<file path="config.mk">
export PLATFORM = asap7
export DESIGN_NAME = mux_scan_sequencer_flat
export DESIGN_NICKNAME = d
export VERILOG_FILES = /design/src/rtl/mux_scan_sequencer_pkg.sv /design/src/rtl/mux_scan_sequencer_if.sv /design/src/rtl/mux_scan_sequencer_next_ch_finder.sv /design/src/rtl/mux_scan_sequencer.sv /design/src/flat_wrapper.sv
export SDC_FILE = /design/constraint.sdc
export NUM_CORES = 1
export LEC_CHECK = 0
export BUFFER_PORTS_ARGS = -buffer_cell BUFx4_ASAP7_75t_R
export CAP_MARGIN = 15
export CORE_MARGIN = 1.2
export CORE_UTILIZATION = 59
export CORNER = TC
export CTS_CLUSTER_DIAMETER = 50
export CTS_CLUSTER_SIZE = 30
export DETAILED_ROUTE_END_ITERATION = 12
export GPL_TIMING_DRIVEN = 0
export PLACE_DENSITY = 0.9
export SLEW_MARGIN = 20
export SYNTH_ARGS = -nofsm -noshare
export SYNTH_HDL_FRONTEND = slang
export SYNTH_SLANG_ARGS = --single-unit
</file>
<file path="constraint.sdc">
# times in ps, capacitances in fF
create_clock -name clk -period 470 [get_ports clk]
set_clock_uncertainty 10 [all_clocks]
set_input_delay 23.5 -clock clk [delete_from_list [all_inputs] [get_ports clk]]
set_output_delay 23.5 -clock clk [all_outputs]
set_load 5 [all_outputs]
</file>
<file path="src/rtl/mux_scan_sequencer_pkg.sv">
// Shared constants and state encoding for the channel-mux scan sequencer.
// The mux is fixed at eight 3-bit channels, so the select bus is 3 bits wide
// and a packed frame holds NUM_CH*DW bits.
package mux_scan_sequencer_pkg;

   localparam int NUM_CH         = 8;
   localparam int DW             = 3;
   localparam int SEL_W          = 3;
   localparam int FRAME_W        = NUM_CH * DW;
   localparam int SETTLE_DEFAULT = 1;
   localparam int CNT_W          = 4;

   typedef enum logic [1:0] {
      S_IDLE   = 2'd0,
      S_SETTLE = 2'd1,
      S_SAMPLE = 2'd2
   } scanState_t;

endpackage

</file>
<file path="src/rtl/mux_scan_sequencer_if.sv">
// Bundles the scan request, mux select/readback and frame handshake signals.
// The master side is the sequencer; the slave side is the surrounding system
// (requester, channel mux and frame consumer).
interface mux_scan_sequencer_if
   import mux_scan_sequencer_pkg::*;
   ();

   logic                 start;
   logic [NUM_CH-1:0]    ch_mask;
   logic [DW-1:0]        mux_out;
   logic [SEL_W-1:0]     sel;
   logic                 busy;
   logic                 frame_valid;
   logic                 frame_ready;
   logic [FRAME_W-1:0]   frame_data;
   logic [NUM_CH-1:0]    frame_mask;
   logic                 overrun;

   modport master (
      input  start, ch_mask, mux_out, frame_ready,
      output sel, busy, frame_valid, frame_data, frame_mask, overrun
   );

   modport slave (
      output start, ch_mask, mux_out, frame_ready,
      input  sel, busy, frame_valid, frame_data, frame_mask, overrun
   );

endinterface

</file>
<file path="src/rtl/mux_scan_sequencer_next_ch_finder.sv">
// Finds the next enabled channel in a mask. With first set it returns the
// lowest enabled channel; otherwise the lowest enabled channel strictly above
// cur. none flags that no such channel exists.
module NextChFinder
   import mux_scan_sequencer_pkg::*;
   (
   input  logic [NUM_CH-1:0] mask,
   input  logic [SEL_W-1:0]  cur,
   input  logic              first,
   output logic [SEL_W-1:0]  nextIdx,
   output logic              none
   );

   // Walk from the top channel downwards so the last hit is the lowest
   // qualifying channel, which is the one the scan visits next.
   always_comb begin
      nextIdx = '0;
      none    = 1'b1;
      for (int i = NUM_CH - 1; i >= 0; i--) begin
         if (mask[i] && (first || (i > int'(cur)))) begin
            nextIdx = SEL_W'(i);
            none    = 1'b0;
         end
      end
   end

endmodule

</file>
<file path="src/rtl/mux_scan_sequencer.sv">
// Scan sequencer for the 8-to-1 channel mux: on start it walks every enabled
// channel, waits SETTLE cycles after each select change, captures the mux
// output, and hands the packed frame downstream over a valid/ready handshake.
module mux_scan_sequencer
   import mux_scan_sequencer_pkg::*;
   #(
   parameter int SETTLE = SETTLE_DEFAULT
   )
   (
   input  logic                 clk,
   input  logic                 rst,
   mux_scan_sequencer_if.master bus
   );

   localparam logic [CNT_W-1:0] SETTLE_LD = CNT_W'(SETTLE);

   scanState_t          state;
   logic [NUM_CH-1:0]   maskLat;
   logic [FRAME_W-1:0]  capture;
   logic [FRAME_W-1:0]  captureNext;
   logic [CNT_W-1:0]    settleCnt;
   logic [SEL_W-1:0]    selReg;
   logic                busyReg;
   logic                frameValidReg;
   logic [FRAME_W-1:0]  frameDataReg;
   logic [NUM_CH-1:0]   frameMaskReg;
   logic                overrunReg;
   logic                firstSearch;
   logic [NUM_CH-1:0]   searchMask;
   logic [SEL_W-1:0]    nextCh;
   logic                noneLeft;

   assign firstSearch = (state == S_IDLE);
   assign searchMask  = firstSearch ? bus.ch_mask : maskLat;

   NextChFinder finder (
      .mask    (searchMask),
      .cur     (selReg),
      .first   (firstSearch),
      .nextIdx (nextCh),
      .none    (noneLeft)
   );

   // Capture register with the current mux reading merged into the field of
   // the selected channel; used both for the running capture and the frame.
   always_comb begin
      captureNext = capture;
      captureNext[int'(selReg) * DW +: DW] = bus.mux_out;
   end

   // Scan FSM plus every registered output. Frame consumption is applied first
   // so that a frame completing on the same edge overrides the clear and the
   // old frame simply counts as taken.
   always_ff @(posedge clk) begin
      if (rst) begin
         state         <= S_IDLE;
         maskLat       <= '0;
         capture       <= '0;
         settleCnt     <= '0;
         selReg        <= '0;
         busyReg       <= 1'b0;
         frameValidReg <= 1'b0;
         frameDataReg  <= '0;
         frameMaskReg  <= '0;
         overrunReg    <= 1'b0;
      end else begin
         if (frameValidReg && bus.frame_ready) begin
            frameValidReg <= 1'b0;
         end
         case (state)
            S_IDLE: begin
               if (bus.start && (bus.ch_mask != '0)) begin
                  maskLat   <= bus.ch_mask;
                  capture   <= '0;
                  selReg    <= nextCh;
                  settleCnt <= SETTLE_LD;
                  busyReg   <= 1'b1;
                  if (SETTLE == 0) begin
                     state <= S_SAMPLE;
                  end else begin
                     state <= S_SETTLE;
                  end
               end
            end
            S_SETTLE: begin
               settleCnt <= settleCnt - 1'b1;
               if (settleCnt <= CNT_W'(1)) begin
                  state <= S_SAMPLE;
               end
            end
            S_SAMPLE: begin
               capture <= captureNext;
               if (!noneLeft) begin
                  selReg    <= nextCh;
                  settleCnt <= SETTLE_LD;
                  if (SETTLE == 0) begin
                     state <= S_SAMPLE;
                  end else begin
                     state <= S_SETTLE;
                  end
               end else begin
                  frameDataReg  <= captureNext;
                  frameMaskReg  <= maskLat;
                  frameValidReg <= 1'b1;
                  if (frameValidReg && !bus.frame_ready) begin
                     overrunReg <= 1'b1;
                  end
                  busyReg <= 1'b0;
                  state   <= S_IDLE;
               end
            end
            default: begin
               state <= S_IDLE;
            end
         endcase
      end
   end

   assign bus.sel         = selReg;
   assign bus.busy        = busyReg;
   assign bus.frame_valid = frameValidReg;
   assign bus.frame_data  = frameDataReg;
   assign bus.frame_mask  = frameMaskReg;
   assign bus.overrun     = overrunReg;

endmodule

</file>
<file path="src/flat_wrapper.sv">
// flat-port wrapper written by rule: the top's interface ports become plain ports
module mux_scan_sequencer_flat import mux_scan_sequencer_pkg::*;
#(
   parameter int SETTLE = SETTLE_DEFAULT
   )
  (clk, rst, bus_start, bus_ch_mask, bus_mux_out, bus_frame_ready, bus_sel, bus_busy, bus_frame_valid, bus_frame_data, bus_frame_mask, bus_overrun);
  mux_scan_sequencer_if bus_i ();
  input  logic clk;
  input  logic rst;
  input wire logic [$bits(bus_i.start)-1:0] bus_start;
  input wire logic [$bits(bus_i.ch_mask)-1:0] bus_ch_mask;
  input wire logic [$bits(bus_i.mux_out)-1:0] bus_mux_out;
  input wire logic [$bits(bus_i.frame_ready)-1:0] bus_frame_ready;
  output wire logic [$bits(bus_i.sel)-1:0] bus_sel;
  output wire logic [$bits(bus_i.busy)-1:0] bus_busy;
  output wire logic [$bits(bus_i.frame_valid)-1:0] bus_frame_valid;
  output wire logic [$bits(bus_i.frame_data)-1:0] bus_frame_data;
  output wire logic [$bits(bus_i.frame_mask)-1:0] bus_frame_mask;
  output wire logic [$bits(bus_i.overrun)-1:0] bus_overrun;
  assign bus_i.start = bus_start;
  assign bus_i.ch_mask = bus_ch_mask;
  assign bus_i.mux_out = bus_mux_out;
  assign bus_i.frame_ready = bus_frame_ready;
  assign bus_sel = bus_i.sel;
  assign bus_busy = bus_i.busy;
  assign bus_frame_valid = bus_i.frame_valid;
  assign bus_frame_data = bus_i.frame_data;
  assign bus_frame_mask = bus_i.frame_mask;
  assign bus_overrun = bus_i.overrun;
  mux_scan_sequencer #(.SETTLE(SETTLE)) u_core (.clk(clk), .rst(rst), .bus(bus_i));
endmodule
</file>
==> results.md, run 1 <==
Detailed routing:
- The routed wire length on M4 is 129 µm.
- After detailed routing, the total wire length is 1150 µm.
- The number of vias per cell after detailed routing is 7.11.
- The antenna violation net count after detailed routing is 0.
- Summed over all nets, wire length on M3 after detailed routing comes to 566 µm.
- After detailed routing, the average wire length per cell comes to 1.90 µm.
- The wire length the detailed router placed on M2 is 424 µm.
- For this block, the initial DRC count from the detailed router was 100.
- Across all layers, the routed design uses 4301 vias.
- The count of unresolved DRC violations after routing is 0.
- The number of detailed-route iterations in the first pass is 4.

Floorplanning:
- The die height is 12.2 µm.
- The area of the placeable core is 92.4 µm².
- 53 I/O pins were placed.
- From left edge to right edge, the die measures 12.2 µm.
- The floorplan has 35 rows.
- The starting utilization of the core area is 61.6%.
- The full die area is 149 µm².

Power and ir drop:
- Of the total power, the clock network draws 36.8%.
- The switching share of power is 27.3%.
- Combinational logic burns 19.0% of the power.
- The overall power of the completed layout is 456 µW.
- The internal portion of the total power is 331 µW.
- Power spread over the standard cell area amounts to 6710 nW/µm².
- VDD sags by at most 2.36 mV.
- Of the total power, registers draw 44.2%.
- In this run the static leakage power is 0.0688 µW.
- The net switching component of the power is 125 µW.

Global route:
- Summed over all layers, the global routing overflow is 0.
- The via count of the first global-routing pass was 4005.
- In the global route stage, overall resource usage came out at 9.55%.
- Entering global routing, the biggest net connects 14 pins.
- The first global-routing pass estimated 1860 µm of wire.

Placement:
- The number of port buffers is 49.
- The minimum setup slack after placement is 101 ps.
- The wire-length estimate of the detail-placed layout is 838 µm.
- The global placement routability congestion is 0.586.

Clock tree:
- The clock reaches the later pin of the worst-skew pair after 68 ps.
- The number of gates resized after CTS was 0.
- The number of sinks driven by the clock tree is 76.
- The clock tree synthesis step divided the H-tree into 3 levels.
- Clock tree synthesis selected as its root buffer the cell BUFx2.
- In this run, CTS created clock tree buffers numbering 9.
- The TritonCTS clock tree is built.
- In this run the deepest clock path goes through 2 buffers.
- Clock-pin slew was measured on the worst setup and hold paths at 41 ps.
- The setup fix buffers added after clock tree synthesis is 0.

STA:
- Headroom to the max-slew limit came out at 68.5%.
- The final-report hold violation count is 0.
- The number of pins exceeding their max-slew limit in the final report is 0.
- The time the worst path needs with I/O delays and setup is 378 ps.
- Setup slack on the critical path of the routed design comes to 92.5 ps.
- The highest achievable clock rate is 2.65 GHz.
- The transition at the pin with the smallest max-transition slack is 101 ps.
- Setup violations remaining at the end of the flow were counted as 0.
- Setup repair after global routing left no endpoint under its margin.
- The period utilization is 80.3%.
- Adding up every negative setup slack in the final design gives 0 ps.

Cells and area:
- The sequential standard cell area is 22.2 µm².
- Once layout is complete, the utilization of the core stands at 73.6%.
- The count of antenna diodes in the layout is 0.
- The ratio of cells with drive above 1 in the final layout is 42.4%.
- Counting the fill cells in the layout gives 456.
- The multi-input logic area is 29.0 µm².
- In the final design database the tool counted 545 nets.
- From synthesis to final layout, the design area changed by 19.5%.

Critical path:
- The setup path with the least slack is of type reg2reg.
- The kind of capture point of the worst setup path is a register.
- The startpoint type of the worst setup path is a register.
- For the worst setup path, the data arrival time is 422 ps.
- The top fanout value on the critical path is 10.
- The critical path's largest stage delay is 61 ps.
- The signal on the critical path passes through BUFx4f > OR3x1 > BUFx6f > AO32x1 > OR4x2 > NOR3x2 > BUFx2 > OA211x2.
- The slowest library cell on the worst path is OR4x2.
- The data required time at the worst endpoint is 514 ps.

Synth:
- DFFHQNx1 is the most common cell in the netlist.
- For this run, the register share of the synthesized area comes to 39.0%.
- The number of standard cells after synthesis is 451.
- The cell accounting for the most synthesized area is DFFHQNx1.
- The share of the synthesized area in the top cell type is 39.0%.
- In the synthesized netlist, the cells that appear most often are DFFHQNx1 (76), INVx1 (64), OA211x2 (44).
- For this run, asynchronously set or reset flops after synthesis account for 0%.
- The post-synth design cell area is 56.9 µm².
- The synthesized netlist net count is 466.
- The synthesized area per cell is 0.126 µm².
- For this run, the number of Yosys warnings is 1.
- The predominant post-synthesis flop cell is DFFHQNx1.
- Counting flops and latches in the post-synthesis netlist gives 76.
- The number of different library cells used by synthesis comes to 30.
- By area the synthesized netlist is led by DFFHQNx1 (39%), OA211x2 (9.0%), NAND2x1 (6.5%).

Job:
- The number of max-capacitance violations reported is 0.

Worst hold path:
- The path type of the worst min-delay path is in2reg.

Run status:
- The flow ran to the end, and the final reports show no timing, DRC or antenna violations.
-- worst paths after layout --
kind,start,end,slack (ps),depth (start not counted)
worst max-delay path,u_core.bus.sel[1],u_core.bus.frame_data[22],92,8
worst min-delay path,bus_mux_out[2],u_core.bus.frame_data[5],5,4
worst max register to register,u_core.bus.sel[1],u_core.bus.frame_data[22],92,8
worst min register to register,u_core.bus.frame_data[5],u_core.bus.frame_data[5],47,1
-- placed cells by master, fill, tap and decap left out, types with 6 or more instances in the layout --
master / Yosys / final
DFFHQNx1: 76 / 76
INVx1: 64 / 64
BUFx2: 27 / 57
BUFx4: 0 / 49
OA211x2: 44 / 44
NAND2x1: 42 / 42
AO21x1: 37 / 37
NOR2x1: 30 / 30
AND2x2: 21 / 21
OA21x2: 17 / 17
OAI22x1: 15 / 15
AND3x1: 11 / 11
OR2x2: 10 / 10
OA22x2: 9 / 9
AOI21x1: 7 / 7
OR3x1: 7 / 7
AOI211x1: 6 / 6
-- worst max-delay path: cells and delay by family, from the launching register on --
kind	cells	cell delay [ps]
simple gates	3	126
flops	1	59
compound gates	2	71
buf+inv	3	95
-- sequential cells by signal (all words and copies together), names as in the netlist --
| name | flops |
|---|---|
| u_core.state | 2 |
| u_core.maskLat | 8 |
| u_core.bus.frame_data | 24 |
| u_core.bus.frame_mask | 8 |
| u_core.bus.busy | 1 |
| u_core.bus.frame_valid | 1 |
| u_core.bus.overrun | 1 |
| u_core.capture | 24 |
| u_core.bus.sel | 3 |
| u_core.settleCnt | 4 |
-- routing by layer --
metal	up-vias	part of all wire, %	track usage (%)
M7	-	0	0
M6	0	0	0
M5	0	2.7	2.30
M4	41	11	2.74
M3	299	49	19.6
M2	2277	37	21.6
M1	1684	-	-
-- layout make-up --
type,instances,area share (%)
sequential,76,32.6
inverter,64,4.12
timing repair buffer,68,9.40
multi-input combinational,276,42.7
buffer,35,4.23
clock buffer,15,3.41
tap,70,3.00
clock inverter,1,0.472
-- cells by family after synthesis --
family,share of synthesized area (%)
buffers and inverters,9.97
and+or+nand+nor,20.8
DFF,39.0
AOI/OAI and AO/OA,30.2
-- stage by stage --
stage	instances	instance area, µm²	hold slack, ps
floorplan	451	56.9	31.8
CTS	605	67.9	5.94
detailed placement	570	63.9	48.2
finish	605	67.9	4.96
global route	605	67.9	4.00
global placement	570	63.9	48.1
-- power by group through the flow --
stage                     clock (µW)  sequential (µW)  combinational [µW]
final                            168              202                86.6
after global routing             174              202                89.8
after CTS                        168              201                85.8
after detailed placement           0              210                82.6
after global placement             0              210                81.4
after floorplan                    0              210                69.4
-- timing repair --
action,4_1_cts,5_1_grt
hold buffers,19,0
endpoints found under the setup margin,0,0
endpoints found under the hold margin,23,0
No activity file was read; power rests on OpenSTA's default activity.
==> inputs of run 2 (changes only) <==
clock period = 360 ps   (was 470 ps; I/O delays follow)
==> results.md, run 2 (synthesized netlist as in run 1, its figures left out) <==
STA:
- The transition at the pin with the smallest max-transition slack is 100 ps.
- The time the worst path needs with I/O delays and setup is 362 ps.
- Setup violations remaining at the end of the flow were counted as 3.
- Measured against its own limit, the worst slew margin works out to 68.7%.
- Derived from the worst setup path, the maximum achievable clock frequency is 2.76 GHz.
- The final-report hold violation count is 0.
- The smallest setup slack after layout is -1.76 ps.
- The setup total negative slack is -3.04 ps.
- Dividing the final minimum period by the clock period gives 100%.
- The number of pins exceeding their max-slew limit in the final report is 0.
- Setup repair after global routing could not meet its margin everywhere.

Detailed routing:
- Wire segments on M4 add up to 139 µm in the final route.
- The total detailed-routing wirelength is 1190 µm.
- In the detailed route, the total length drawn on M3 is 592 µm.
- The number of vias per cell after detailed routing is 7.19.
- The count of unresolved DRC violations after routing is 0.
- The wire length the detailed router placed on M2 is 427 µm.
- After detailed routing, the average wire length per cell comes to 1.95 µm.
- The number of detailed-route iterations in the first pass is 4.
- After the first detailed-routing iteration, the DRC count stood at 78.
- In this run the top signal layer used is M5.
- The vias after detailed routing is 4394.
- The detail route stage leaves a number of antenna-violating nets equal to 0.

Placement:
- The half-perimeter wire length after detailed placement is 838 µm.
- The minimum setup slack after placement is -9.35 ps.
- At the end of routability-driven placement, the weighted congestion stood at 0.586.
- The number of port buffers is 49.
- Once placement completed, the tool counted placed cells totaling 570.

Critical path:
- The startpoint type of the worst setup path is a register.
- The kind of capture point of the worst setup path is a register.
- The worst setup path startpoint is u_core.bus.sel[0].
- The arrival time at the worst endpoint is 404 ps.
- The critical path's largest stage delay is 60 ps.
- The type of the setup path with the least slack is reg2reg.
- At the worst endpoint, the required time is 402 ps.
- The top fanout value on the critical path is 10.
- The most numerous cell type found on the critical path is BUFx6f.
- In this design, the largest share of critical-path delay is due to simple AND/OR/NAND/NOR gates.
- In this run the critical register-to-register path is launched from u_core.bus.sel[0].
- The critical path contains buffers and inverters numbering 3 combined.
- The slowest library cell on the worst path is DFFHQNx1.
- The critical path goes through BUFx6f > OR3x1 > BUFx6f > AO32x1 > OR4x2 > OR3x1 > BUFx6f > AO21x1 > AOI21x1.

Cells and area:
- In the final design database the tool counted 551 nets.
- The post-route non-filler standard cell count is 611.
- Measured on the finished design, the core utilization comes to 74.7%.
- The filler cells instantiated in the layout total 438.
- In the layout the commonest cells are DFFHQNx1 (76), INVx1 (64), BUFx2 (56).
- Leaving out fill and tap cells, the most frequent cell in the layout is DFFHQNx1.
- The repair_antennas step left the layout with diodes totalling 0.
- The area added between synthesis and finish is 21.4%.
- The ratio of cells with drive above 1 in the final layout is 43.3%.

Run status:
- The flow ran to the end, but the final reports show violations.
- The checks that failed: setup timing.

Clock tree:
- The maximum clock insertion buffer count is 2.
- The clock slew seen by the registers of the worst setup and hold paths is 40 ps.
- The TritonCTS clock tree is built.
- In this run, CTS created clock tree buffers numbering 9.
- The count of H-tree levels built during CTS is 3.
- The number of sinks driven by the clock tree is 76.
- The clock latency at the later pin of the worst-skew pair is 68 ps.
- The clock root buffer is BUFx2.

Floorplanning:
- The core region is 92.4 µm².
- The die is 12.2 µm tall.
- Once the floorplan was initialized, standard cells occupied 61.6% of the core.
- The full die area is 149 µm².
- In this run the count of I/O pins placed on the die edge is 53.
- From left edge to right edge, the die measures 12.2 µm.
- The floorplan has 35 rows.

Global route:
- Summed over all layers, the global routing overflow is 0.
- The total global-route track usage is 9.87%.
- The global-route wire length before repair is 1910 µm.
- The via count of the first global-routing pass came to 4057.
- Entering global routing, the biggest net connects 14 pins.

Worst hold path:
- The beginning of the worst hold path is bus_frame_ready.
- The path class of the tightest hold or removal check is in2reg.

Power and ir drop:
- Power spread over the standard cell area amounts to 8690 nW/µm².
- VDD sags by at most 3.11 mV.
- The analysis attributes to cell leakage a power of 0.0711 µW.

Job:
- The number of max-capacitance violations reported is 0.
## run 2: cell types whose count changed in the layout (fill, tap and decap cells not counted)
cell and change:
BUFx6f +6, BUFx2 -1, NAND2x1 -2, NOR3x1 +1, NAND2x2 +2
## run 2: area by class of cell
type,instances,area (µm²),area share [%]
inverters,64,2.80,4.06
multi-input cells,277,29.3,42.5
well taps,70,2.04,2.96
repair buffers,73,6.79,9.84
clock buffers,15,2.32,3.36
clock inverters,1,0.321,0.465
plain buffers,35,3.27,4.73
flip-flops and latches,76,22.2,32.1
## run 2: tightest hold or removal path: stages
cell and delay (ps):
BUFx2 13, BUFx4 21, BUFx2 17, NOR2x1 9, OA21x2 23
## run 2: path summary, 6_finish.rpt
kind	to	slack, ps	depth (start not counted)
worst min-delay path	u_core.bus.frame_valid	4	5
worst max register to register	u_core.bus.sel[1]	-2	9
worst min register to register	u_core.bus.frame_data[5]	47	1
worst max-delay path	u_core.bus.sel[1]	-2	9
## run 2: repair_timing
item                       4_1_cts  5_1_grt
setup buffers                    2        0
gates resized for setup          9        6
hold buffers                    19        2
hold endpoints to repair        31        2
pin swaps                        2        3
setup endpoints to repair       34       33
cloned                           2        0
## run 2: per-layer routing
| layer | vias up | track usage, % |
|---|---|---|
| M2 | 2319 | 21.8 |
| M1 | 1698 | - |
| M3 | 321 | 20.4 |
| M5 | 0 | 2.47 |
| M7 | - | 0 |
| M6 | 0 | 0 |
| M4 | 56 | 3.14 |
## run 2: power breakdown
part	internal, µW	switching, µW	total, µW
Sequential	258	5.57	263
Combinational	50.2	66.9	117
Clock	126	93.0	219
## run 2: through the flow
stage / hold slack [ps] / instance area (µm²) / total power, µW
floorplan: 26.3 / 56.9 / 364
global placement: 48.1 / 63.9 / 381
detailed placement: 48.2 / 63.9 / 382
CTS: 0.437 / 68.7 / 597
global route: 1.73 / 69.0 / 612
finish: 3.54 / 69.0 / 600
==> inputs of run 3 (changes only) <==
==> constraint.sdc (replaced) <==
# times in ps, capacitances in fF
create_clock -name clk -period 360 [get_ports clk]
set_clock_uncertainty 10 [all_clocks]
set_input_delay 54 -clock clk [delete_from_list [all_inputs] [get_ports clk]]
set_output_delay 54 -clock clk [all_outputs]
set_load 5 [all_outputs]
==> results.md, run 3 (synthesized netlist as in run 1, its figures left out) <==
Critical path:
- The kind of capture point of the worst setup path is a register.
- In this run the critical register-to-register path is captured at u_core.bus.frame_data[18].
- Data on the critical path arrives at its endpoint at 410 ps.
- Among the stages of the critical path, the cell type that occurs most often is BUFx6f.
- In this run the register-to-register setup slack is 4 ps.
- The start of the worst register-to-register path is u_core.bus.sel[1].
- The number of cells on the worst reg-to-reg path is 9.
- The type of the setup path with the least slack is reg2reg.
- The slowest library cell on the worst path is DFFHQNx1.
- Data on the critical path is required at its endpoint by 414 ps.
- Traced cell by cell, the critical path runs through BUFx6f > OR3x1 > BUFx6f > AO32x1 > OR4x2 > NOR3x2 > BUFx6f > NAND2x1 > OA211x2.
- In this run the worst path has a maximum fanout of 10.
- For this run, the slowest stage of the critical path takes 61 ps.
- The most critical setup path has its startpoint at u_core.bus.sel[1].
- The worst setup path is launched from a register.

Clock tree:
- The later pin in the worst-skew pair is clocked with a latency of 67 ps.
- The hold buffer count at cts is 0.
- The clock root buffer is BUFx2.
- TritonCTS built the clock tree.
- No sink is reached through more buffers than the 2 on the longest clock path.
- Clock-pin slew was measured on the worst setup and hold paths at 40 ps.
- The clock net in this run drives a total of 76 sinks.
- The clock tree synthesis step divided the H-tree into 3 levels.
- The clock buffer count from CTS is 9.

Power and ir drop:
- The net switching component of the power is 163 µW.
- The overall power of the completed layout is 597 µW.
- The reported leakage power is 0.0705 µW.
- The worst-case IR drop observed on VDD is 3.08 mV.
- The design internal power is 433 µW.
- Sequential cells burn 44.1% of the power.
- Of the total power, the clock network draws 36.6%.
- The switching share of power is 27.4%.
- The power per standard cell area is 8790 nW/µm².
- Combinational logic is responsible for 19.3% of the overall power.

STA:
- The final-report hold violation count was 0.
- The highest achievable clock rate is 2.81 GHz.
- Setup repair after global routing left no endpoint under its margin.
- The final hold slack is 8.25 ps.
- At the pin with the least slew margin, the transition time is 99.5 ps.
- The final critical path takes up 98.9% of the cycle.
- Setup violations remaining at the end of the flow were counted as 0.
- Counting I/O delays and the setup requirement, the final critical path takes 356 ps.
- Adding up every negative setup slack in the final design gives 0 ps.
- The worst pin sits at a relative slew slack of 68.9%.
- The number of pins exceeding their max-slew limit in the final report is 0.

Placement:
- The wire-length estimate of the detail-placed layout is 838 µm.
- The global placement routability congestion is 0.586.
- During placement, the flow inserted port buffers numbering 49.
- The placed instances occupy a cell area of 63.9 µm².

Job:
- The number of max-capacitance violations reported is 0.

Global route:
- The global routing usage on M2 is 21.5%.
- Global routing used 19.3% of the available M3 tracks.
- The aggregate global routing overflow is 0.
- For this run, the total global-route usage over all layers was measured as 9.53%.
- The global-route wire length before repair is 1840 µm.
- The global routing usage on M4 is 2.79%.
- The maximum number of pins on one net before global-route repair is 14.
- The global routing stage identified its most utilized layer as M2.
- The via count of the first global-routing pass is 3934.

Detailed routing:
- In the routed design, unresolved DRC markers number 0.
- Summing over every cut layer, the via total after detailed routing is 4238.
- The initial DRC count is 84.
- The number of detailed-route iterations in the first pass is 4.
- The total detailed-routing wirelength is 1150 µm.
- Dividing the detail-routed via count by the number of cells gives 7.13.
- The detail route stage leaves a number of antenna-violating nets equal to 0.
- The mean routed wirelength per cell is 1.94 µm.

Cells and area:
- Cells with a size suffix above 1 make up 41.4% of the layout.
- Relative to the synthesized area, the layout overhead comes to 19.4%.
- The filler cell count is 449.
- The number of nets in the final layout is 534.
- With fillers left out, the area of the finished cells amounts to 67.9 µm².
- The top cell types in the final layout, fill and taps aside, are DFFHQNx1 (76), INVx1 (64), BUFx4 (49).
- The count of antenna diodes in the layout is 0.
- The library cell used most frequently in the layout, excluding fill and tap cells, is DFFHQNx1.

Floorplanning:
- After floorplanning, the core was divided into 35 placement rows.
- The starting utilization of the core area is 61.6%.
- The core region is 92.4 µm².
- The die height is 12.2 µm.
- The count of pins on the block boundary is 53.
- The die covers 149 µm².
- The horizontal extent of the die is 12.2 µm.

Worst hold path:
- The hold path endpoint is u_core.bus.frame_valid.
- Along the worst hold path, the cell count comes to 3.
- The beginning of the worst hold path is bus_frame_ready.
- The path type of the worst min-delay path is in2reg.

Run status:
- The flow ran to the end, and the final reports show no timing, DRC or antenna violations.
[run 3: cell types whose count changed in the layout (fill, tap and decap cells not counted), sizes merged]
cell and delta:
BUF -17
[run 3: cell type report]
cell class / count / area, µm² / area share, %
Buffer: 35 / 3.30 / 4.85
Tap cell: 70 / 2.04 / 3.01
Clock inverter: 1 / 0.321 / 0.472
Clock buffer: 15 / 2.32 / 3.41
Sequential cell: 76 / 22.2 / 32.6
Multi-Input combinational cell: 277 / 29.3 / 43.2
Inverter: 64 / 2.80 / 4.12
Timing Repair Buffer: 56 / 5.66 / 8.33
[run 3: worst max path at each step]
stage / end
floorplan: u_core.bus.sel[1]
global placement: u_core.bus.frame_data[22]
detailed placement: u_core.bus.frame_mask[1]
CTS: u_core.bus.sel[1]
global route: u_core.bus.frame_data[18]
finish: u_core.bus.frame_data[18]
[run 3: power groups by stage]
stage | clock, µW | combinational [µW] | sequential [µW]
2_1_floorplan | 0 | 90.6 | 274
3_3_place_gp | 0 | 106 | 274
3_5_place_dp | 0 | 108 | 275
4_1_cts | 220 | 111 | 263
5_1_grt | 227 | 119 | 264
6_report | 218 | 115 | 263
[run 3: metal layers]
layer	vias to the layer above	wire length [µm]
M1	1664	-
M2	2214	418
M3	312	563
M4	48	133
M5	0	38
M6	0	0
M7	-	0
[run 3: timing repair]
item,CTS,global route
pin swaps,2,2
setup buffers,2,3
gates cloned,2,1
gates resized for setup,9,8
setup endpoints to repair,34,33
[run 3: through the flow]
stage                     util, %  worst slack, ps  std cells
after floorplan                 -             12.6        451
after global placement       69.2            -4.90        570
after detailed placement     69.2            -9.35        570
after CTS                    72.8            0.670        590
after global routing         73.5            0.147        594
final                        73.5             4.11        594
[run 3: critical path: cells and delay by family (launching register included)]
| family | cells | cell delay (ps) |
|---|---|---|
| buffers and inverters | 3 | 78 |
| AOI/OAI and AO/OA | 2 | 70 |
| DFF | 1 | 61 |
| and+or+nand+nor | 4 | 131 |
